==> src/rtl/npu_pkg.sv <==
// npu_pkg: shared widths, latencies and sequencer state encoding.
// Imported by npu_mac_seq and npu_mac_addr_gen.
package npu_pkg;

  localparam int DATA_WIDTH = 8;
  localparam int ADDR_W     = 12;
  localparam int LEN_W      = 10;
  localparam int MAC_LAT    = 3;
  localparam int BUF_RD_LAT = 1;

  typedef enum logic [1:0] {
    ST_IDLE  = 2'd0,
    ST_ISSUE = 2'd1,
    ST_DRAIN = 2'd2,
    ST_DONE  = 2'd3
  } seq_state_t;

endpackage

==> src/rtl/npu_mac_addr_gen.sv <==
// npu_mac_addr_gen: k/j counters and running weight pointer for one pass.
// Ports: load latches cfg, step advances one read; first/last/final_rd tags.
module npu_mac_addr_gen #(
  parameter int ADDR_W = npu_pkg::ADDR_W,
  parameter int LEN_W  = npu_pkg::LEN_W
) (
  input  logic              clk,
  input  logic              rst,
  input  logic              load,
  input  logic              step,
  input  logic [LEN_W-1:0]  len,
  input  logic [LEN_W-1:0]  num_out,
  input  logic [ADDR_W-1:0] w_base,
  input  logic [ADDR_W-1:0] a_base,
  output logic [ADDR_W-1:0] w_addr,
  output logic [ADDR_W-1:0] a_addr,
  output logic              first,
  output logic              last,
  output logic              final_rd
);
  import npu_pkg::*;

  logic [LEN_W-1:0]  k;
  logic [LEN_W-1:0]  j;
  logic [LEN_W-1:0]  len_q;
  logic [LEN_W-1:0]  nout_q;
  logic [ADDR_W-1:0] w_ptr;
  logic [ADDR_W-1:0] a_base_q;

  always_ff @(posedge clk) begin
    if (!rst) begin
      k        <= '0;
      j        <= '0;
      len_q    <= '0;
      nout_q   <= '0;
      w_ptr    <= '0;
      a_base_q <= '0;
    end else if (load) begin
      k        <= '0;
      j        <= '0;
      len_q    <= len;
      nout_q   <= num_out;
      w_ptr    <= w_base;
      a_base_q <= a_base;
    end else if (step) begin
      // weight rows are contiguous, so the pointer never rewinds
      w_ptr <= w_ptr + 1'b1;
      if (last) begin
        k <= '0;
        j <= j + 1'b1;
      end else begin
        k <= k + 1'b1;
      end
    end
  end

  assign first    = (k == '0);
  assign last     = (k == len_q - 1'b1);
  assign final_rd = last && (j == nout_q - 1'b1);
  assign w_addr   = w_ptr;
  assign a_addr   = a_base_q + ADDR_W'(k);

endmodule

==> src/rtl/npu_mac_seq.sv <==
// npu_mac_seq: runs one layer pass of N dot products of length L.
// Ports: cfg_* launch, buffer reads, MAC framing, output writes, status.
module npu_mac_seq #(
  parameter int DATA_WIDTH = npu_pkg::DATA_WIDTH,
  parameter int ADDR_W     = npu_pkg::ADDR_W,
  parameter int LEN_W      = npu_pkg::LEN_W
) (
  input  logic                  clk,
  input  logic                  rst,
  input  logic                  cfg_start,
  input  logic [2:0]            cfg_layer,
  input  logic [LEN_W-1:0]      cfg_len,
  input  logic [LEN_W-1:0]      cfg_num_out,
  input  logic [ADDR_W-1:0]     cfg_w_base,
  input  logic [ADDR_W-1:0]     cfg_a_base,
  input  logic [ADDR_W-1:0]     cfg_o_base,
  output logic [ADDR_W-1:0]     w_rd_addr,
  output logic [ADDR_W-1:0]     a_rd_addr,
  output logic                  rd_en,
  output logic                  mac_en,
  output logic                  start_p,
  output logic                  last_p,
  output logic [2:0]            npu_layer_in_progress,
  input  logic                  mac_valid,
  input  logic [DATA_WIDTH-1:0] mac_out,
  input  logic                  mac_overflow,
  output logic                  o_wr_en,
  output logic [ADDR_W-1:0]     o_wr_addr,
  output logic [DATA_WIDTH-1:0] o_wr_data,
  output logic                  busy,
  output logic                  done,
  output logic                  ovf_sticky
);
  import npu_pkg::*;

  seq_state_t state;
  seq_state_t state_n;

  logic [ADDR_W-1:0] o_base_q;
  logic [LEN_W-1:0]  nout_q;
  logic [LEN_W-1:0]  out_cnt;
  logic [LEN_W-1:0]  cnt_next;
  logic              accept;
  logic              zero_cfg;
  logic              cap;
  logic              first;
  logic              last;
  logic              final_rd;

  // done is registered off the DONE state, and busy covers that cycle
  // so a start coinciding with done is dropped
  assign busy     = (state != ST_IDLE) || done;
  assign accept   = cfg_start && (state == ST_IDLE) && !done;
  assign zero_cfg = (cfg_len == '0) || (cfg_num_out == '0);
  assign rd_en    = (state == ST_ISSUE);
  assign cap      = mac_valid && (state != ST_IDLE);
  assign cnt_next = out_cnt + LEN_W'(cap);

  npu_mac_addr_gen #(
    .ADDR_W (ADDR_W),
    .LEN_W  (LEN_W)
  ) u_addr_gen (
    .clk      (clk),
    .rst      (rst),
    .load     (accept),
    .step     (rd_en),
    .len      (cfg_len),
    .num_out  (cfg_num_out),
    .w_base   (cfg_w_base),
    .a_base   (cfg_a_base),
    .w_addr   (w_rd_addr),
    .a_addr   (a_rd_addr),
    .first    (first),
    .last     (last),
    .final_rd (final_rd)
  );

  always_comb begin
    state_n = state;
    unique case (state)
      ST_IDLE: begin
        if (accept) state_n = zero_cfg ? ST_DONE : ST_ISSUE;
      end
      ST_ISSUE: begin
        if (final_rd) state_n = ST_DRAIN;
      end
      ST_DRAIN: begin
        // look one capture ahead so done lands NL+5 after the first read
        if (cnt_next == nout_q) state_n = ST_DONE;
      end
      ST_DONE: begin
        state_n = ST_IDLE;
      end
    endcase
  end

  always_ff @(posedge clk) begin
    if (!rst) begin
      state                 <= ST_IDLE;
      done                  <= 1'b0;
      npu_layer_in_progress <= '0;
      o_base_q              <= '0;
      nout_q                <= '0;
      ovf_sticky            <= 1'b0;
    end else begin
      state <= state_n;
      done  <= (state == ST_DONE);
      if (accept) begin
        npu_layer_in_progress <= cfg_layer;
        o_base_q              <= cfg_o_base;
        nout_q                <= cfg_num_out;
        ovf_sticky            <= 1'b0;
      end else if (busy && mac_overflow) begin
        ovf_sticky <= 1'b1;
      end
    end
  end

  // framing follows the read by the buffer latency
  always_ff @(posedge clk) begin
    if (!rst) begin
      mac_en  <= 1'b0;
      start_p <= 1'b0;
      last_p  <= 1'b0;
    end else begin
      mac_en  <= rd_en;
      start_p <= rd_en && first;
      last_p  <= rd_en && last;
    end
  end

  always_ff @(posedge clk) begin
    if (!rst) begin
      out_cnt   <= '0;
      o_wr_en   <= 1'b0;
      o_wr_addr <= '0;
      o_wr_data <= '0;
    end else begin
      o_wr_en <= cap;
      if (accept) begin
        out_cnt <= '0;
      end else if (cap) begin
        out_cnt   <= cnt_next;
        o_wr_addr <= o_base_q + ADDR_W'(out_cnt);
        o_wr_data <= mac_out;
      end
    end
  end

endmodule

==> config.mk <==
export PLATFORM = ihp-sg13g2
export DESIGN_NAME = npu_mac_seq
export DESIGN_NICKNAME = d
export VERILOG_FILES = /design/src/rtl/npu_pkg.sv /design/src/rtl/npu_mac_addr_gen.sv /design/src/rtl/npu_mac_seq.sv
export SDC_FILE = /design/constraint.sdc
export NUM_CORES = 1
export LEC_CHECK = 0
export ABC_AREA = 1
export BUFFER_PORTS_ARGS = -buffer_cell sg13g2_buf_2
export CAP_MARGIN = 20
export CORE_AREA = 35 35 185 188
export CTS_CLUSTER_DIAMETER = 50
export DETAILED_ROUTE_END_ITERATION = 6
export DIE_AREA = 0 0 220 223
export GPL_ROUTABILITY_DRIVEN = 1
export GPL_TIMING_DRIVEN = 0
export PLACE_DENSITY = 0.79
export SETUP_SLACK_MARGIN = 0.02
export SLEW_MARGIN = 10
export SYNTH_ARGS = -nofsm -noshare
export SYNTH_HDL_FRONTEND = slang
export SYNTH_SLANG_ARGS = --single-unit
==> constraint.sdc <==
create_clock -name clk -period 2.2 [get_ports clk]
set_clock_uncertainty 0.1 [all_clocks]
set_input_delay 0.44 -clock clk [delete_from_list [all_inputs] [get_ports clk]]
set_output_delay 0.44 -clock clk [all_outputs]
set_load 0.05 [all_outputs]
# --- Yosys cells after proc, flatten, opt, wreduce, memory -nomap -nowiden ---
# Index checks and enable logic that the tools add are counted.
totals:
  reg_bits: 117
  latchBits: 0
  mem_bits_rw: 0
  romBits: 0
  input_bits: 72
  out_inout_bits: 55
  elab_cells: 65
  mem_count: 0
op_classes:
  n_addsub: 8
  n_mul: 0
  div: 0
  magnitude_cmp: 0
  eq_ne: 9
  shift: 0
  mux: 8
  bitwise: 2
  reduce_logical: 20
op_table:
  columns: ["op", "count"]
  rows:
  - ["$eq 10x10->1", 3]
  - ["$logic_not 10->1", 3]
  - ["$add 12x10->12", 2]
  - ["$mux 12", 2]
  - ["$add 10x1->10 const B", 2]
  - ["$sub 10x1->10 const B", 2]
  - ["$add 12x1->12 const B", 1]
  - ["$add 10x1->10", 1]
  - ["$mux 10", 1]
  - ["$mux 2", 4]
  - ["$pmux 2 s4", 1]
  - ["$logic_and 1x1->1", 7]
  - ["$eq 2x2->1 const B", 2]
  - ["$ne 2x2->1 const B", 2]
  - ["$reduce_and 2->1", 2]
  - ["$reduce_bool 2->1", 2]
  - ["$reduce_and 3->1", 1]
  - ["$eq 2x1->1 const B", 1]
  - ["$logic_not 2->1", 1]
  - ["$logic_or 1x1->1", 2]
  - ["$ne 2x1->1 const B", 1]
  - ["$not 1->1", 2]
  - ["$reduce_or 2->1", 1]
  - ["$logic_not 1->1", 1]

# --- Logic depth before layout (Yosys ltp) ---
# Gate-level depths: netlist of the first run.
logic_depth:
  depth_word: 6
  depth_mapped: 20
  depth_no_buf: 20

# --- By module ---
# From an unflattened synthesis of the first run, not the netlist that was laid out.
unflattened:
  cells_unflattened: 931
  hier_area_um2: 13117.6
by_module_without_submodules:
  columns: ["module", "instances", "cells_each", "area_per_inst_um2", "seq_area_each_um2"]
  rows:
  - ["npu_mac_addr_gen", 1, 522, 7148.3, 3135.3]
  - ["npu_mac_seq", 1, 409, 5969.3, 3086.3]

# --- Worst setup path before layout of the first run ---
# Ideal clock, no wire load.
synth_path:
  path_type: "register -> output"
  from: "reg u_addr_gen.k[1]"
  to: "out a_rd_addr[10]"
  t_arrival_ps: 1527
  required_time_ps: 1660
  slack_ps: 133
  stages_incl_launch_ff: 16
  path_buffers: 1
  cell_sequence: "dfrbpq_1 -> buf_1 -> xnor2_1 -> nor2_1 -> a21oi_1 -> a21oi_1 -> nand2_1 -> nand2_1 -> nand2_1 -> nand3_1 -> nand3_1 -> nand2b_1 -> nand3b_1 -> nand2b_1 -> nand2_1 -> nor2b_1"
synth_via:
  elab_chain_len: 1
synth_rtl:
  columns: ["item", "line", "source"]
  rows:
  - ["start: declaration", "npu_mac_addr_gen.sv:23", "logic [LEN_W-1:0] k;"]
  - ["start signal: assignment", "npu_mac_addr_gen.sv:52", "k <= k + 1'b1;"]
  - ["$add 12x10->12", "npu_mac_addr_gen.sv:61", "assign a_addr = a_base_q + ADDR_W'(k);"]
  - ["end: declaration", "npu_mac_seq.sv:18", "output logic [ADDR_W-1:0] a_rd_addr,"]
# Every way passes these cells.

# --- Worst setup path in the final report of the first run ---
layout_path:
  from: "reg u_addr_gen.a_base_q[1]"
  to: "out a_rd_addr[9]"
layout_via:
  elab_chain_len: 1
layout_rtl:
  columns: ["item", "line", "source"]
  rows:
  - ["start: declaration", "npu_mac_addr_gen.sv:28", "logic [ADDR_W-1:0] a_base_q;"]
  - ["start signal: assignment", "npu_mac_addr_gen.sv:44", "a_base_q <= a_base;"]
  - ["$add 12x10->12", "npu_mac_addr_gen.sv:61", null]
# Every way passes these cells.

==> results of run 1 <==
[placed cells by master (no fill, tap or decap), types with 2 or more instances in the layout]
cell      netlist  layout
buf_2           1     132
nand2_1       129     123
inv_1         107     118
tiehi           1     117
dfrbpq_1      117     113
a21oi_1        91      88
buf_1          33      79
o21ai_1        78      78
nor2_1         71      69
xnor2_1        55      55
buf_8           5      45
nand3_1        30      30
xor2_1         17      17
buf_16          1      17
nand2_2         8      14
nor2_2         11      13
nand2b_1       12      11
nor3_2          9       9
nor3_1          8       8
a221oi_1        8       8
nor2b_1         8       7
a22oi_1         7       7
nand4_1         6       6
nor4_1          6       6
nor2b_2         3       4
dfrbpq_2        0       4
a21oi_2         0       3
and2_1          3       3
nand3b_1        2       2
buf_4           1       2
[per-layer routing]
| metal | GRT usage | share of wire | vias up |
|---|---|---|---|
| Metal5 | 0 | 0.00010 | - |
| Metal4 | 0.000535 | 0.037 | 2 |
| Metal2 | 0.205 | 0.54 | 2813 |
| Metal3 | 0.122 | 0.42 | 179 |
| Metal1 | - | - | 3369 |
[per-stage QoR]
stage / setup TNS [ns] / utilization / area (sq um) / hold slack (ns)
floorplan: 0 / - / 13000 / 0.179
global placement: 0 / 0.639 / 14100 / 0.183
detailed placement: -0.0620 / 0.650 / 14300 / 0.194
CTS: -0.402 / 0.731 / 16100 / 0.101
global route: -1.06 / 0.738 / 16300 / 0.0978
finish: -0.461 / 0.738 / 16300 / 0.135
[power by group through the flow]
stage | sequential (mW) | combinational, mW | clock [mW]
floorplan | 4.02 | 1.34 | 0
global placement | 3.72 | 2.29 | 0
detailed placement | 3.73 | 2.42 | 0
CTS | 3.72 | 2.52 | 3.04
global route | 3.76 | 2.82 | 3.16
finish | 3.72 | 2.59 | 3.02
[path summary, 6_finish.rpt]
| check | from | end |
|---|---|---|
| worst min-delay path | mac_out[4] | o_wr_data[4] |
| worst max register to register | state[1] | u_addr_gen.nout_q[8] |
| worst min register to register | o_base_q[9] | o_base_q[9] |
| worst max-delay path | u_addr_gen.a_base_q[1] | a_rd_addr[9] |
[registers in the layout, summed over array words and instances (netlist names)]
signal and cells:
u_addr_gen.nout_q 10, done 1, o_wr_data 8, npu_layer_in_progress 3
u_addr_gen.j 10, u_addr_gen.len_q 10, u_addr_gen.k 10, last_p 1
o_wr_en 1, mac_en 1, o_wr_addr 12, u_addr_gen.w_addr 12
u_addr_gen.a_base_q 12, state 2, out_cnt 10, ovf_sticky 1
start_p 1, o_base_q 12
[kinds of logic (layout without fill, tap and decap cells)]
logic type                after synthesis  in the layout  synth area share
AOI/OAI and AO/OA                     185            185             0.143
and+or+nand+nor                       307            307             0.212
xor gates and xnor gates               72             72            0.0861
buffers and inverters                 151            396            0.0861
DFF                                   117            117             0.472
other                                   1            117          0.000598
[layout make-up]
class | instances | share of cell area
sequential | 117 | 0.352
multi-input combinational | 564 | 0.332
timing repair buffer | 187 | 0.105
clock buffer | 49 | 0.0923
tie | 117 | 0.0521
inverter | 110 | 0.0379
buffer | 39 | 0.0253
clock inverter | 11 | 0.00367
[synth_stat cells (3+ instances only)]
cell type	instances
nand2_1	129
dfrbpq_1	117
inv_1	107
a21oi_1	91
o21ai_1	78
nor2_1	71
xnor2_1	55
buf_1	33
nand3_1	30
xor2_1	17
nand2b_1	12
nor2_2	11
nor3_2	9
a221oi_1	8
nand2_2	8
nor2b_1	8
nor3_1	8
a22oi_1	7
nand4_1	6
nor4_1	6
buf_8	5
and2_1	3
nor2b_2	3
[timing repair]
action / 4_1_cts / 5_1_grt
setup endpoints to repair: 13 / 43
hold endpoints to repair: 0 / 0
pin swaps: 4 / 15
setup buffers: 20 / 15
resized for setup: 22 / 22
[worst reg2reg max path, stage delays in order (launching register included)]
cell      delay [ns]
dfrbpq_1        0.22
nor2_2          0.16
nand2b_1        0.14
nor2b_1         0.11
buf_8           0.10
buf_1           0.14
inv_1           0.07
buf_1           0.11
buf_1           0.16
buf_1           0.17
buf_1           0.17
o21ai_1         0.14
a21oi_1         0.06
==> run_results.csv, run 1 <==
group,metric,value,unit
timing,period_share,1.06,
worst_setup_path,crit_top_cell,"nand2_2",
final_layout,syn2layout_area_growth,34.4,%
routing,wl,30100,microns
worst_setup_path,end_kind,"primary output",
timing,hold_viol_final,0,
timing,worst_slack,-0.127,ns
run_status,status,"finished, violations left",
timing,drv_fanout,1,
floorplan,die_w,220,microns
worst_setup_path,critPathBufInv,2,
global_route,grt_max_degree,17,
power_and_ir_drop,p_switching,2.74,mW
power_and_ir_drop,combPwrFrac,0.277,
logic_synthesis,synth_top_area_frac,0.472,
logic_synthesis,ys_warn_count,1,
logic_synthesis,syn-instance-count,833,
min_path,worstHoldPathCells,3,
final_layout,nets,1257,
timing,rsz0062_at_grt,"yes",
timing,fin_crit,2.33,ns
floorplan,n_tap_cell,0,
power_and_ir_drop,swShare,0.293,
logic_synthesis,synth-main-ff-cell,"dfrbpq_1",
placement,place_inst,1106,
clock_tree,cts_tree,"built",
routing,vias,6363,
final_layout,seq_area,5740,sq um
job,maxCapViolCount,0,
placement,detailedPlacementHpwl,23300,microns
routing,via_per_inst,5.33,
worst_setup_path,worstPathMaxFanout,2,
timing,relSlewSlack,0.894,
floorplan,core_region_area,22100,sq um
worst_setup_path,crit_path_cell_trace,"xnor2_1 -> nor2_2 -> a21oi_2 -> a21oi_2 -> nand2_2 -> nand2_2 -> nand2_2 -> nand3_1 -> nand3_1 -> nand2b_1 -> buf_1 -> nand2_2 -> a21oi_2 -> xnor2_1 -> buf_8",
floorplan,die_area,49100,sq um
worst_setup_path,path_class,"flop to primary output",
logic_synthesis,syn-cell-area,12100,sq um
clock_tree,cts_inserted_buffers,49,
power_and_ir_drop,pwr_density_cell,573,nW/um^2
timing,tightest_slew,0.266,ns
clock_tree,ctsHoldBuffers,0,
worst_setup_path,startpoint_type,"flop",
clock_tree,path_clk_slew,0.02,ns
clock_tree,clockRootBuffer,"buf_8",
routing,dr.first_iter.drc_count,377,
timing,max_freq,0.430,GHz
logic_synthesis,postSynthAreaPerCell,14.6,sq um
timing,slew_viol_final,0,
clock_tree,clk_latency,0.37,ns
final_layout,fillers,991,
placement,globalplace.congestion,0.535,
power_and_ir_drop,peakVddDrop,24200,uV
worst_setup_path,critPathTopFamily,"simple AND/OR/NAND/NOR gates",
worst_setup_path,cp.depth,15,
global_route,grt_pass1_wl,43600,microns
floorplan,start_util,0.550,
power_and_ir_drop,power.leakage,481,nW
worst_setup_path,worstPathArrival,1.79,ns
routing,antenna_left,0,
power_and_ir_drop,power,9.33,mW
routing,route.metal3.wl,12600,microns
placement,port_buffers,125,
clock_tree,cts_sinks,117,
power_and_ir_drop,clkPwrFrac,0.324,
logic_synthesis,ys_seq_area_frac,0.472,
power_and_ir_drop,p_int,6.60,mW
global_route,grt_pass1_vias,6216,
timing,setup_viol,4,
worst_setup_path,regToRegSetupSlack,0.20,ns
placement,dp_slack,-0.0333,ns
power_and_ir_drop,pwr-share-seq,0.399,
worst_setup_path,critPathSlowestCell,"dfrbpq_2",
final_layout,layout-drive-gt1-share,0.207,
worst_setup_path,rr_worst_depth,12,
logic_synthesis,synth_area_leader_cell,"dfrbpq_1",
routing,wl_metal2,16400,microns
global_route,antenna_found_initial,0,
global_route,globalRouteTotalUtil,0.0795,
run_status,violations,"max-fanout violations, negative setup slack",
routing,drc,0,
global_route,overflow,0,
final_layout,multi_input_area,5410,sq um
clock_tree,cts_buffer_depth,3,
floorplan,fp-row-count,39,
worst_setup_path,cp_slowest_stage_delay,0.20,ns
floorplan,ios,127,
routing,dr.pass1.iters,4,
logic_synthesis,synth_cell_type_count,33,
routing,wl_per_cell,25.2,microns
min_path,hp-class,"input pin to flop",
worst_setup_path,cp.required,1.66,ns
routing,wl_metal4,1110,microns
final_layout,antenna_cells,0,
logic_synthesis,ys_seq_elements,117,
logic_synthesis,synth.area.top_cells,"dfrbpq_1, nand2_1, a21oi_1",
final_layout,fin_cells,1194,
floorplan,die_h,223,microns
clock_tree,htree_levels,5,
Power figures use the tool's default switching activity.
==> inputs of run 2 (changes only) <==
--- a/config.mk
+++ b/config.mk
@@ -7,7 +7,7 @@
 export LEC_CHECK = 0
 export ABC_AREA = 1
 export BUFFER_PORTS_ARGS = -buffer_cell sg13g2_buf_2
-export CAP_MARGIN = 20
+export CAP_MARGIN = 30
 export CORE_AREA = 35 35 185 188
 export CTS_CLUSTER_DIAMETER = 50
 export DETAILED_ROUTE_END_ITERATION = 6
@@ -15,7 +15,8 @@
 export GPL_ROUTABILITY_DRIVEN = 1
 export GPL_TIMING_DRIVEN = 0
 export PLACE_DENSITY = 0.79
-export SETUP_SLACK_MARGIN = 0.02
+export REMOVE_ABC_BUFFERS = 1
+export SETUP_SLACK_MARGIN = 0.15
 export SLEW_MARGIN = 10
 export SYNTH_ARGS = -nofsm -noshare
 export SYNTH_HDL_FRONTEND = slang
==> run 2 against run 1 <==
  * The flow still finishes with violations (max-fanout violations, negative setup slack)
  * Wire length decreased by 8.1%
  * Register-to-register slack got worse by 0.05 ns
  * Sequential power about the same
  * Die area unchanged
  * Critical path depth increased by 1
  * Flip-flop and latch count unchanged
  * Critical path type unchanged
  * Largest power group unchanged
==> run_results.csv, run 2 (same netlist as run 1, synthesis figures left out) <==
group,metric,value,unit
timing,hold_viol_final,0,
global_route,grt_pass1_vias,6104,
min_path,worstHoldPathCells,3,
global_route,antenna_found_initial,0,
clock_tree,cts_sinks,117,
floorplan,die_h,223,microns
timing,tightest_slew,0.220,ns
timing,slew_viol_final,0,
clock_tree,cts_buffer_depth,3,
floorplan,ios,127,
placement,placed_area,14000,sq um
floorplan,die_area,49100,sq um
min_path,hp-class,"input pin to flop",
power_and_ir_drop,peakVddDrop,9290,uV
timing,fin_crit,2.27,ns
timing,fin_setup_tns,-0.219,ns
final_layout,syn2layout_area_growth,32.3,%
timing,whs,0.135,ns
final_layout,postLayoutCoreUtil,0.727,
clock_tree,clockRootBuffer,"buf_8",
timing,period_share,1.03,
floorplan,start_util,0.550,
worst_setup_path,startpoint_type,"flop",
power_and_ir_drop,power,9.16,mW
final_layout,multi_input_area,5430,sq um
timing,rsz0062_at_grt,"yes",
floorplan,fp-row-count,39,
timing,drv_fanout,1,
power_and_ir_drop,pwr_density_cell,571,nW/um^2
power_and_ir_drop,power.leakage,487,nW
routing,dr.first_iter.drc_count,385,
run_status,status,"finished, violations left",
timing,relSlewSlack,0.912,
routing,wl,27700,microns
global_route,globalRouteTotalUtil,0.0736,
placement,globalplace.congestion,0.509,
run_status,violations,"max-fanout violations, negative setup slack",
global_route,grt_max_degree,17,
final_layout,stdcell_area,16100,sq um
final_layout,final_common_cell,"buf_2",
timing,worst_slack,-0.0719,ns
clock_tree,htree_levels,5,
routing,via_per_inst,5.28,
clock_tree,cts_inserted_buffers,49,
final_layout,fillers,1042,
worst_setup_path,cp.depth,16,
final_layout,layout-drive-gt1-share,0.221,
routing,drc,0,
global_route,overflow,0,
clock_tree,clk_latency,0.37,ns
floorplan,core_region_area,22100,sq um
worst_setup_path,end_kind,"primary output",
worst_setup_path,critPathBufInv,2,
worst_setup_path,critPathSlowestCell,"dfrbpq_2",
worst_setup_path,cp.required,1.66,ns
timing,setup_viol,5,
worst_setup_path,worstPathMaxFanout,2,
floorplan,die_w,220,microns
placement,place_inst,1081,
routing,vias,6157,
worst_setup_path,cp_slowest_stage_delay,0.19,ns
final_layout,most-common-layout-cells,"buf_2, nand2_1, inv_1, tiehi, dfrbpq_1",
routing,antenna_left,0,
placement,detailedPlacementHpwl,21400,microns
final_layout,nets,1228,
routing,wl_per_cell,23.8,microns
worst_setup_path,worstPathArrival,1.73,ns
worst_setup_path,rr_worst_depth,14,
routing,dr.pass1.iters,4,
worst_setup_path,path_class,"flop to primary output",
worst_setup_path,crit_path_cell_trace,"xnor2_1 -> nor2_2 -> a21oi_2 -> a21oi_2 -> nand2_2 -> nand2_2 -> nand2_2 -> nand3_1 -> nand3_1 -> nand2b_1 -> nand3b_1 -> nand2b_1 -> buf_2 -> a21oi_2 -> nor2b_2 -> buf_8",
timing,max_freq,0.440,GHz
final_layout,fin_cells,1165,
global_route,grt_pass1_wl,40900,microns
worst_setup_path,critPathTopFamily,"simple AND/OR/NAND/NOR gates",
floorplan,n_tap_cell,0,
placement,port_buffers,126,
final_layout,antenna_cells,0,
clock_tree,cts_tree,"built",
final_layout,seq_area,5740,sq um
clock_tree,path_clk_slew,0.02,ns
placement,dp_slack,-0.364,ns
job,maxCapViolCount,0,
-- run 2: changes by cell type in the layout (fill, tap and decap cells not counted), moves of 3 or more --
cell     delta
buf_2       +7
nand2_2     +3
buf_8       -3
buf_1      -33
nand2_1     -3
-- run 2: worst paths after layout --
path / startpoint / to / slack, ns
setup / recovery: u_addr_gen.a_base_q[1] / a_rd_addr[10] / -0.07
hold / removal: cfg_layer[1] / npu_layer_in_progress[1] / 0.14
setup reg to reg: u_addr_gen.len_q[1] / u_addr_gen.j[6] / 0.15
hold reg to reg: ovf_sticky / ovf_sticky / 0.19
-- run 2: worst register-to-register path, delay by kind of cell (launching register included) --
family,cells,stage delay [ns]
XOR/XNOR,1,0.15
AND/OR/NAND/NOR,12,1.38
buffers and inverters,1,0.10
flip-flops,1,0.20
-- run 2: what timing repair did --
item | CTS | global route
setup buffers | 12 | 13
pin swaps | 8 | 16
endpoints found under the setup margin | 51 | 41
gates resized for setup | 43 | 25
hold buffers | 0 | 0
endpoints found under the hold margin | 0 | 0
-- run 2: metal layers --
| layer | wire length [microns] | vias to the layer above | share of wire | GRT usage |
|---|---|---|---|---|
| Metal5 | 0 | - | 0 | 0 |
| Metal4 | 963 | 0 | 0.035 | 0 |
| Metal3 | 11300 | 142 | 0.41 | 0.111 |
| Metal2 | 15500 | 2696 | 0.56 | 0.192 |
| Metal1 | - | 3319 | - | - |
-- run 2: where the power goes --
| part | switching [mW] | internal (mW) |
|---|---|---|
| clock network | 0.839 | 2.17 |
| logic | 1.58 | 0.853 |
| registers | 0.205 | 3.52 |
| total | 2.63 | 6.54 |
-- run 2: cell type report --
| cell class | count | share of cell area |
|---|---|---|
| sequential | 117 | 0.358 |
| multi-input combinational | 564 | 0.338 |
| timing repair buffer | 197 | 0.115 |
| clock buffer | 49 | 0.0937 |
| tie | 117 | 0.0529 |
| inverter | 110 | 0.0387 |
| clock inverter | 11 | 0.00373 |
==> inputs of run 3 (changes only) <==
--- a/config.mk
+++ b/config.mk
@@ -8,13 +8,12 @@
 export ABC_AREA = 1
 export BUFFER_PORTS_ARGS = -buffer_cell sg13g2_buf_2
 export CAP_MARGIN = 30
-export CORE_AREA = 35 35 185 188
+export CORE_AREA = 35 35 238 241
 export CTS_CLUSTER_DIAMETER = 50
 export DETAILED_ROUTE_END_ITERATION = 6
-export DIE_AREA = 0 0 220 223
+export DIE_AREA = 0 0 273 276
 export GPL_ROUTABILITY_DRIVEN = 1
 export GPL_TIMING_DRIVEN = 0
-export PLACE_DENSITY = 0.79
 export REMOVE_ABC_BUFFERS = 1
 export SETUP_SLACK_MARGIN = 0.15
 export SLEW_MARGIN = 10
==> run 3 against run 2 <==
  * The flow still finishes with violations (max-fanout violations, negative setup slack)
  * Critical endpoint is now a_rd_addr[1]
  * Via count down 0.16%
  * Die area is 54% higher
  * Worst hold slack is essentially flat
  * Largest cell class unchanged
  * Non-clock buffer count grew 39
==> run_results.csv, run 3 (same netlist as run 1, synthesis figures left out) <==
group,metric,value,unit
final_layout,postLayoutCoreUtil,0.406,
placement,globalplace.congestion,0.504,
final_layout,most-common-layout-cells,"buf_2, nand2_1, tiehi, inv_1, dfrbpq_1",
timing,rsz0062_at_grt,"yes",
routing,drc,0,
placement,dp_slack,-0.364,ns
global_route,grt_max_degree,17,
job,maxCapViolCount,0,
timing,relSlewSlack,0.909,
routing,wl_per_cell,24.4,microns
routing,via_per_inst,5.11,
global_route,globalRouteTotalUtil,0.0507,
timing,slew_viol_final,0,
timing,worst_slack,-0.130,ns
timing,drv_fanout,1,
timing,max_freq,0.429,GHz
worst_setup_path,worstPathArrival,1.79,ns
worst_setup_path,cp.required,1.66,ns
worst_setup_path,startpoint_type,"flop",
placement,port_buffers,126,
clock_tree,ctsHoldBuffers,0,
global_route,grt_pass1_wl,43100,microns
floorplan,die_h,276,microns
timing,tightest_slew,0.229,ns
final_layout,final_common_cell,"buf_2",
min_path,hp-class,"input pin to flop",
floorplan,fp-row-count,53,
floorplan,die_area,75300,sq um
floorplan,die_w,273,microns
final_layout,nets,1267,
run_status,violations,"max-fanout violations, negative setup slack",
clock_tree,clk_latency,0.37,ns
global_route,grt_pass1_vias,6115,
clock_tree,cts_sinks,117,
worst_setup_path,critPathBufInv,14,
worst_setup_path,critPathTopFamily,"buffers and inverters",
timing,whs,0.136,ns
global_route,antenna_found_initial,0,
run_status,status,"finished, violations left",
power_and_ir_drop,power.leakage,1600,nW
routing,dr.pass1.iters,4,
timing,hold_viol_final,0,
floorplan,core_region_area,40600,sq um
timing,setup_viol,8,
worst_setup_path,end_kind,"primary output",
power_and_ir_drop,peakVddDrop,11100,uV
worst_setup_path,crit_top_cell,"buf_1",
routing,vias,6147,
placement,detailedPlacementHpwl,22800,microns
global_route,overflow,0,
clock_tree,htree_levels,5,
worst_setup_path,cp_slowest_stage_delay,0.18,ns
final_layout,antenna_cells,0,
timing,period_share,1.06,
worst_setup_path,crit_path_cell_trace,"xnor2_1 -> buf_1 -> buf_1 -> buf_1 -> buf_1 -> buf_1 -> buf_1 -> buf_1 -> buf_1 -> buf_1 -> buf_1 -> buf_1 -> buf_1 -> buf_1 -> xor2_1 -> buf_8",
worst_setup_path,worstPathMaxFanout,2,
worst_setup_path,critPathSlowestCell,"dfrbpq_2",
clock_tree,cts_tree,"built",
final_layout,fillers,2572,
final_layout,syn2layout_area_growth,35.7,%
routing,antenna_left,0,
routing,wl,29400,microns
clock_tree,clockRootBuffer,"buf_8",
clock_tree,cts_inserted_buffers,49,
clock_tree,path_clk_slew,0.03,ns
routing,dr.first_iter.drc_count,193,
final_layout,layout-drive-gt1-share,0.223,
power_and_ir_drop,pwr_density_cell,571,nW/um^2
floorplan,start_util,0.299,
timing,fin_crit,2.33,ns
clock_tree,cts_buffer_depth,3,
worst_setup_path,path_class,"flop to primary output",
floorplan,ios,127,
floorplan,n_tap_cell,0,
[run 3: cell types whose count changed in the layout (fill, tap and decap cells not counted), sizes merged]
cell  change
buf      +39
[run 3: final cells by class]
class,instances,area (sq um),share of cell area
Sequential cell,117,5740,0.349
Timing Repair Buffer,236,2250,0.136
Inverter,110,622,0.0378
Clock buffer,49,1500,0.0913
Tie cell,117,849,0.0516
Multi-Input combinational cell,564,5440,0.330
Clock inverter,11,59.9,0.00364
[run 3: worst register-to-register path, stage delays in order, from the launching register on]
cell	delay (ns)
dfrbpq_2	0.19
nor2_2	0.06
buf_1	0.08
nor3_2	0.13
nand4_1	0.21
nor3_2	0.18
nand4_1	0.23
xnor2_1	0.18
xnor2_1	0.13
nand2_2	0.09
nand2_2	0.05
nand2_2	0.05
nand2_2	0.03
nor2b_2	0.09
[run 3: final timing paths]
| kind | slack [ns] | cells past startpoint | from | end |
|---|---|---|---|---|
| max | -0.13 | 16 | u_addr_gen.a_base_q[1] | a_rd_addr[1] |
| min | 0.14 | 3 | mac_out[0] | o_wr_data[0] |
| max reg2reg | 0.28 | 13 | state[1] | state[1] |
| min reg2reg | 0.20 | 2 | ovf_sticky | ovf_sticky |
[run 3: repair_timing]
action	in CTS	in global routing
pin swaps	13	17
endpoints found under the setup margin	64	46
resized for setup	55	34
setup buffers	44	17
[run 3: routing by layer]
layer | up-vias | wire, microns | share of wire | GRT usage
Metal1 | 3395 | - | - | -
Metal2 | 2673 | 17200 | 0.58 | 0.132
Metal3 | 79 | 11600 | 0.40 | 0.0752
Metal4 | 0 | 582 | 0.020 | 0.00106
Metal5 | - | 0 | 0 | 0
[run 3: report_power, final]
group,switching (mW),internal [mW]
clock,0.870,2.17
combinational,1.63,1.02
sequential,0.198,3.52
total,2.69,6.70
[run 3: per-stage QoR]
stage	total power [mW]	TNS [ns]	instances	area (sq um)
final	9.40	-0.487	1204	16500
after global routing	9.84	-1.98	1204	16500
after CTS	9.31	-0.195	1187	16200
after detailed placement	6.04	-8.16	1083	14000
after global placement	5.95	-203.81	1034	13700
after floorplan	5.29	-85.59	908	12600
